===== config.mk =====
export PLATFORM = asap7
export DESIGN_NAME = shift_sequencer
export DESIGN_NICKNAME = d
export VERILOG_FILES = /design/src/rtl/shift_sequencer.sv
export SDC_FILE = /design/constraint.sdc
export NUM_CORES = 1
export LEC_CHECK = 0
export ABC_AREA = 1
export ABC_CLOCK_PERIOD_IN_PS = 375
export BUFFER_PORTS_ARGS = -buffer_cell BUFx4_ASAP7_75t_R
export CAP_MARGIN = 0
export CORE_ASPECT_RATIO = 1.2
export CORE_UTILIZATION = 30
export CORNER = TC
export CTS_CLUSTER_DIAMETER = 20
export DETAILED_ROUTE_END_ITERATION = 8
export PLACE_DENSITY = 0.46
export SYNTH_ARGS = -nofsm -noshare
export SYNTH_HDL_FRONTEND = slang
export SYNTH_SLANG_ARGS = --single-unit

===== constraint.sdc =====
# times in ps, capacitances in fF
create_clock -name clk -period 375 [get_ports clk]
set_input_delay 75 -clock clk [delete_from_list [all_inputs] [get_ports clk]]
set_output_delay 75 -clock clk [all_outputs]
set_load 1 [all_outputs]

===== src/rtl/shift_sequencer.sv =====
// shift_sequencer: multi-cycle controller for register-specified ARM shifts.
// Shifts the latched operand STEP bits per cycle and returns the shifter
// result plus carry-out under a start/busy/done handshake. busy drives the
// pipeline stall while the shift is in progress.
// Optional feature macro: SHIFT_EARLY_EXIT_EN clips the shift amount when it
// is latched, which bounds latency without changing any result.
module shift_sequencer #(
  parameter int STEP = 4
) (
  input  logic        clk,
  input  logic        rst_n,
  input  logic        start,
  input  logic        flush,
  input  logic [1:0]  shift_type,
  input  logic [7:0]  amount,
  input  logic [31:0] operand,
  input  logic        carry_in,
  output logic        busy,
  output logic        done,
  output logic [31:0] result,
  output logic        carry_out
);

  typedef enum logic [1:0] {
    IDLE  = 2'b00,
    SHIFT = 2'b01,
    DONE  = 2'b10
  } state_t;

  localparam logic [1:0] T_LSL = 2'b00;
  localparam logic [1:0] T_LSR = 2'b01;
  localparam logic [1:0] T_ASR = 2'b10;
  localparam logic [1:0] T_ROR = 2'b11;

  state_t      state;
  state_t      state_next;

  logic [31:0] val;
  logic        cval;
  logic [7:0]  rem;
  logic [1:0]  typ;

  logic [7:0]  eff_amount;
  logic [7:0]  step_k;
  logic [7:0]  rem_next;
  logic [31:0] shift_val;
  logic        shift_c;
  logic        accept;
  logic        step_en;
  logic        finish;

`ifdef SHIFT_EARLY_EXIT_EN
  // Clip the requested amount to the point where further steps change nothing.
  always_comb begin
    eff_amount = amount;
    case (shift_type)
      T_LSL, T_LSR: begin
        if (amount > 8'd33) begin
          eff_amount = 8'd33;
        end else begin
          eff_amount = amount;
        end
      end
      T_ASR: begin
        if (amount > 8'd32) begin
          eff_amount = 8'd32;
        end else begin
          eff_amount = amount;
        end
      end
      T_ROR: begin
        if ((amount[4:0] == 5'd0) && (amount != 8'd0)) begin
          eff_amount = 8'd32;
        end else begin
          eff_amount = {3'b000, amount[4:0]};
        end
      end
      default: eff_amount = amount;
    endcase
  end
`else
  // Without clipping the full Rs[7:0] value is iterated.
  always_comb begin
    eff_amount = amount;
  end
`endif

  // Bits consumed this cycle and the count left afterwards.
  always_comb begin
    step_k   = (rem > 8'(STEP)) ? 8'(STEP) : rem;
    rem_next = rem - step_k;
  end

  // Apply up to STEP single-bit shifts; carry tracks the last bit moved out.
  always_comb begin
    shift_val = val;
    shift_c   = cval;
    for (int i = 0; i < STEP; i++) begin
      if (8'(i) < step_k) begin
        case (typ)
          T_LSL: begin
            shift_c   = shift_val[31];
            shift_val = {shift_val[30:0], 1'b0};
          end
          T_LSR: begin
            shift_c   = shift_val[0];
            shift_val = {1'b0, shift_val[31:1]};
          end
          T_ASR: begin
            shift_c   = shift_val[0];
            shift_val = {shift_val[31], shift_val[31:1]};
          end
          T_ROR: begin
            shift_val = {shift_val[0], shift_val[31:1]};
            shift_c   = shift_val[31];
          end
          default: begin
            shift_val = shift_val;
            shift_c   = shift_c;
          end
        endcase
      end else begin
        shift_val = shift_val;
        shift_c   = shift_c;
      end
    end
  end

  // Next-state decode; flush outranks start in every state.
  always_comb begin
    state_next = state;
    accept     = 1'b0;
    step_en    = 1'b0;
    finish     = 1'b0;
    case (state)
      IDLE, DONE: begin
        if (start && !flush) begin
          accept = 1'b1;
          if (eff_amount == 8'd0) begin
            state_next = DONE;
          end else begin
            state_next = SHIFT;
          end
        end else begin
          state_next = IDLE;
        end
      end
      SHIFT: begin
        if (flush) begin
          state_next = IDLE;
        end else begin
          step_en = 1'b1;
          if (rem_next == 8'd0) begin
            finish     = 1'b1;
            state_next = DONE;
          end else begin
            state_next = SHIFT;
          end
        end
      end
      default: state_next = IDLE;
    endcase
  end

  // State register with busy/done registered from the next state.
  always_ff @(posedge clk or negedge rst_n) begin
    if (!rst_n) begin
      state <= IDLE;
      busy  <= 1'b0;
      done  <= 1'b0;
    end else begin
      state <= state_next;
      busy  <= (state_next == SHIFT);
      done  <= (state_next == DONE);
    end
  end

  // Working registers and the held result/carry-out.
  always_ff @(posedge clk or negedge rst_n) begin
    if (!rst_n) begin
      val       <= 32'd0;
      cval      <= 1'b0;
      rem       <= 8'd0;
      typ       <= 2'b00;
      result    <= 32'd0;
      carry_out <= 1'b0;
    end else begin
      if (accept) begin
        val  <= operand;
        cval <= carry_in;
        rem  <= eff_amount;
        typ  <= shift_type;
        if (eff_amount == 8'd0) begin
          result    <= operand;
          carry_out <= carry_in;
        end
      end else if (step_en) begin
        val  <= shift_val;
        cval <= shift_c;
        rem  <= rem_next;
        if (finish) begin
          result    <= shift_val;
          carry_out <= shift_c;
        end
      end
    end
  end

endmodule


==> results.ini, run 1 <==
[route]
totalWireLength_um = 3190
ant_nets = 0
dr.pass1.iters = 4
viasPerCell = 6.90
drt_iter0_markers = 153
drc = 0
via_count = 9690
wl_per_cell_um = 2.27

[global_route]
grtUsagem3 = 0.152
grt_pass1_vias = 9180
grt_pass1_wl_um = 4960
grt.total_usage = 0.0764
grt_use_m4 = 0.0177
grt_max_degree = 52
grt-ovfl-total = 0
busiest_layer = M2
grt_use_m2 = 0.184

[cells_and_area]
antennaDiodeCount = 0
num-fill-cells = 2157
fin_nets = 1281
multi_input_area_sq_um = 91.0
drive_gt1_frac = 0.236
area_delta_synth_final_pct = 20.5
seq_area_sq_um = 29.6

[clocking]
clockBufferDepth = 2
clock_sinks = 78
clkTransAtPathRegs_ps = 17
cts_hold_buf = 0
cts_buffers = 9
cts_max_level = 3
clock_latency_ps = 59
cts-root-buf = BUFx8
tritoncts = done

[power]
powerDensity_nw_per_um2 = 16500
finalPower_mw = 2.55
power_leakage_nw = 116
ir_worst_vdd_mv = 3.72

[worst_setup_path]
rr_worst_depth = 13
required_ps = 414
worst_setup_path_end_kind = flop
reg2reg_to = result[26]
critPathLaunchType = flop
critical_path_class = flop to flop
cp_max_fo = 11
worstPathArrival_ps = 418
worstReg2RegStart = rem[7]
rrSetupSlack_ps = -4

[timing]
slew_headroom = 0.574
finalHoldViolCount = 0
rsz0062_at_grt = true
finalWorstSetupSlack_ps = -4.19
finalMaxSlewViolations = 0
period_needed_ps = 379
tightest_slew_ps = 136
setup_violations = 35
fin_crit_sh = 1.01
final.setup_skew_ps = 4.30
fmax_mhz = 2640

[placement]
dp_hpwl_um = 2440
pre_cts_ws_ps = -14.5
gp_congestion = 0.566
numPortBuffers = 81

[floorplan]
die_h_um = 24.6
start_util = 0.304
fp.dieArea_sq_um = 514
rows = 83
ios = 82
dieWidth_um = 20.9
core_sq_um = 421

[synthesis]
synth_comb_area_leader = compound AO/OA/AOI/OAI gates
yosys.area.top_type = DFFASRHQNx1
ys_seq_area_frac = 0.231
synthArstFlopShare = 1.00
ys_types = 31
synth_area_per_cell_sq_um = 0.122
yosys.area_share.adder = 0
synth-seq-cells = 78
syn_area_sq_um = 128
synth-compound-area-share = 0.402
synth_common_cells = OAI21x1, AOI21x1, NOR2x1
synth_top_area_share = 0.231
synth_xor_area_frac = 0
post-synth-top-count-cell = OAI21x1
yosys-top-cells-area = DFFASRHQNx1, OAI21x1, AOI21x1
syn_inst = 1053
synth_ff_type = DFFASRHQNx1
yosys.area_share.simple = 0.287
yosys_warnings = 1

[flow_run]
drv_cap = 0

[status]
violations = negative setup slack
status = finished, violations left

[worst_hold_path]
hold_path.class = input pin to async pin

-- worst max path at each step --
stage                     startpoint  slack [ps]  depth (start not counted)         end
after floorplan               rem[2]           3                         12      val[3]
after global placement        rem[6]         -14                         12  result[19]
after detailed placement      rem[6]         -14                         12     val[22]
after CTS                     typ[0]         0.2                         12  result[30]
after global routing          rem[7]         -22                         13     val[16]
final                         rem[7]          -4                         13  result[26]
-- routing by layer --
metal	routed length (um)	part of all wire
M2	1390	0.44
M3	1580	0.49
M4	163	0.051
M5	55	0.017
M6	0	0
M7	0	0
-- power by group --
group,switching (mW),internal [mW]
sequential,0.0670,0.414
clock,0.104,0.0990
combinational,1.17,0.697
total,1.34,1.21
-- state kept, by name, indices dropped and copies added (netlist names) --
signal and flops:
cval 1, rem 8, carry_out 1, done 1, typ 2, val 32
result 32, busy 1
-- critical path: stages, from the launching register on --
cell and delay, ps:
DFFASRHQNx1 70, NAND2x2 27, BUFx6f 22, NOR2x2 10
NAND2x2 24, BUFx4f 34, OAI21x1 25, AOI21x1 23
NOR3x1 25, OAI21x1 27, OAI21x1 15, NAND2x1 17
OAI21x1 18, AOI21x1 14
-- cell usage in the layout, fill, tap and decap left out, drive strengths merged --
cell | Yosys | routed
AOI21 | 198 | 198
OR2 | 29 | 29
AOI211 | 1 | 1
BUF | 77 | 180
AO221 | 4 | 4
OAI22 | 2 | 2
TIEHI | 1 | 78
AOI22 | 1 | 1
NAND2 | 84 | 84
AND2 | 38 | 38
OAI21 | 213 | 213
DFFASRHQN | 78 | 78
INV | 91 | 97
NAND3 | 36 | 36
NOR2 | 139 | 139
AO21 | 12 | 12
OA21 | 5 | 5
NOR3 | 28 | 28
AO32 | 1 | 1
OR4 | 2 | 2
AND3 | 8 | 8
AO22 | 3 | 3
OA211 | 2 | 2
-- through the flow --
stage,setup TNS [ps],hold WS (ps),utilization,std cells,cell area [sq um]
floorplan,0,53.8,-,1130,132
global placement,-420,70.0,0.350,1375,147
detailed placement,-424,69.8,0.350,1375,147
CTS,0,24.5,0.362,1395,152
global route,-1110,22.7,0.367,1405,154
finish,-56.0,24.7,0.367,1405,154
-- area by class of cell --
class,count,area share
multi-input combinational,806,0.589
sequential,78,0.191
timing repair buffer,170,0.125
tap,166,0.0313
inverter,91,0.0262
tie,78,0.0221
clock buffer,10,0.0113
clock inverter,6,0.00359
-- what timing repair did --
item | in CTS | in global routing
gates resized for setup | 20 | 8
gates cloned | 0 | 2
endpoints found under the setup margin | 59 | 66
pin swaps | 2 | 30
setup buffers | 4 | 8
-- logic make-up after synthesis --
| family | count (synthesis) |
|---|---|
| AND/OR/NAND/NOR | 364 |
| AO/OA/AOI/OAI | 442 |
| other | 1 |
| buffers and inverters | 168 |
| flip-flops | 78 |
No activity file was read; power rests on OpenSTA's default activity.
==> run 2: changes to the inputs <==
--- a/config.mk
+++ b/config.mk
@@ -14,7 +14,7 @@
 export CORNER = TC
 export CTS_CLUSTER_DIAMETER = 20
 export DETAILED_ROUTE_END_ITERATION = 8
-export PLACE_DENSITY = 0.46
+export PLACE_DENSITY = 0.56
 export SYNTH_ARGS = -nofsm -noshare
 export SYNTH_HDL_FRONTEND = slang
 export SYNTH_SLANG_ARGS = --single-unit
==> constraint.sdc (replaced) <==
# times in ps, capacitances in fF
create_clock -name clk -period 375 [get_ports clk]
set_input_delay 75 -clock clk [delete_from_list [all_inputs] [get_ports clk]]
set_output_delay 75 -clock clk [all_outputs]
set_load 2 [all_outputs]
==> results.ini, run 2 (synthesis results as in run 1) <==
[timing]
tightest_slew_ps = 138  ; was 136 ps
finalWorstSetupSlack_ps = -15.4  ; was -4.19 ps
finalMaxSlewViolations = 0  ; unchanged
finalHoldViolCount = 0  ; unchanged
final.setup_skew_ps = 3.47  ; was 4.30 ps
fmax_mhz = 2560  ; was 2640 MHz
setup_violations = 52  ; was 35
fin_crit_sh = 1.04  ; was 1.01
period_needed_ps = 390  ; was 379 ps
fin_hold_ws_ps = 37.4  ; was 24.7 ps
slew_headroom = 0.570  ; was 0.574
rsz0062_at_grt = true  ; unchanged

[power]
power_leakage_nw = 115  ; was 116 nW
powerDensity_nw_per_um2 = 16800  ; was 16500 nW/um^2
ir_worst_vdd_mv = 4.49  ; was 3.72 mV
finalPower_mw = 2.60  ; was 2.55 mW

[clocking]
cts_max_level = 3  ; unchanged
tritoncts = done  ; unchanged
cts-root-buf = BUFx8  ; unchanged
clockBufferDepth = 2  ; unchanged
clock_sinks = 78  ; unchanged
cts_hold_buf = 0  ; unchanged
clock_latency_ps = 56  ; was 59 ps
clkTransAtPathRegs_ps = 17  ; about the same
cts_buffers = 9  ; unchanged

[route]
wl_m2_um = 1260  ; was 1390 um
dr_wl_m4_um = 194  ; was 163 um
drc = 0  ; unchanged
dr.pass1.iters = 4  ; unchanged
ant_nets = 0  ; unchanged
via_count = 9660  ; was 9690
wl_per_cell_um = 2.13  ; was 2.27 um
viasPerCell = 6.89  ; was 6.90
drt_iter0_markers = 152  ; was 153
dr_wl_m3_um = 1490  ; was 1580 um
totalWireLength_um = 2990  ; was 3190 um

[placement]
gp_congestion = 0.549  ; was 0.566
pre_cts_ws_ps = -5.37  ; was -14.5 ps
dp_hpwl_um = 2270  ; was 2440 um
dpl_cell_area_sq_um = 146  ; was 147 sq um
numPortBuffers = 81  ; unchanged

[status]
violations = negative setup slack  ; unchanged
status = finished, violations left  ; unchanged

[worst_setup_path]
worst_setup_path_end_kind = flop  ; unchanged
required_ps = 423  ; was 414 ps
cp_max_fo = 26  ; was 11
worstPathArrival_ps = 439  ; was 418 ps
critPathLaunchType = flop  ; unchanged
critical_path_class = flop to flop  ; unchanged

[flow_run]
drv_cap = 0  ; unchanged

[floorplan]
dieWidth_um = 20.9  ; unchanged
die_h_um = 24.6  ; unchanged
rows = 83  ; unchanged
core_sq_um = 421  ; unchanged
start_util = 0.304  ; unchanged
ios = 82  ; unchanged
fp.dieArea_sq_um = 514  ; unchanged

[cells_and_area]
fin_nets = 1278  ; was 1281
area_delta_synth_final_pct = 20.9  ; was 20.5%
final_common_cell = OAI21x1  ; unchanged
reg_top3 = result: 32 flops, val: 32 flops, rem: 8 flops  ; unchanged
drive_gt1_frac = 0.244  ; was 0.236
antennaDiodeCount = 0  ; unchanged
final_cell_mix = OAI21x1, AOI21x1, NOR2x1  ; unchanged
design_area_sq_um = 155  ; was 154 sq um

[worst_hold_path]
hold_path.class = input pin to async pin  ; unchanged

[global_route]
grt_max_degree = 47  ; was 52
grt_pass1_wl_um = 4670  ; was 4960 um
grt-ovfl-total = 0  ; unchanged
grt_pass1_vias = 8955  ; was 9180
grt.total_usage = 0.0706  ; was 0.0764

-- run 2: cell count changes in the layout (fill, tap and decap cells not counted), sizes merged --
cell  previous run  this run
INV             97        92
BUF            180       182
-- run 2: through the flow --
step | cells | setup TNS (ps) | util
after floorplan | 1130 | 0 | -
after global placement | 1367 | -28.0 | 0.347
after detailed placement | 1367 | -104 | 0.347
after CTS | 1386 | 0 | 0.354
after global routing | 1402 | -658 | 0.368
final | 1402 | -456 | 0.368
-- run 2: power by group --
group          switching (mW)  internal (mW)
clock network          0.0911          0.134
registers              0.0699          0.414
logic                    1.19          0.700
-- run 2: path summary, 6_finish.rpt --
kind / from / to / slack, ps / cells past startpoint
worst max register to register: rem[6] / val[8] / -15 / 11
min in group clk: shift_type[0] / typ[0] / 47 / 2
worst min-delay path: rst_n / result[29] / 37 / 1
max in group asynchronous: rst_n / cval / 247 / 2
worst min register to register: result[18] / result[18] / 69 / 3
worst max-delay path: rem[6] / val[8] / -15 / 11
-- run 2: final cells by class --
type                    count  area, sq um
fillers                  2098          266
multi-input cells         806         91.7
flip-flops and latches     78         29.6
repair buffers            167         18.6
well taps                 166         4.84
inverters                  91         4.05
tie cells                  78         3.41
clock buffers              15         2.58
clock inverters             1       0.0875
-- run 2: critical path, stage by stage, from the launching register on --
cell         delay [ps]
DFFASRHQNx1          69
NAND2x2              28
NOR3x2               31
BUFx10               41
NAND3x1              46
AOI21x1              23
NOR3x1               23
NOR2x1               26
OAI21x1              20
NAND2x1              12
OAI21x1              20
AOI21x1              12
-- run 2: routing by layer --
layer	vias to the layer above	track usage	share of wire
M7	-	0	0
M6	0	0	0
M5	0	0.0142	0.016
M4	39	0.0163	0.065
M3	339	0.139	0.50
M2	5490	0.174	0.42
M1	3792	-	-
-- run 2: timing repair --
item	CTS	global route
endpoints found under the setup margin	17	66
gates resized for setup	1	49
setup buffers	3	13
pin swaps	1	57
cloned	0	3
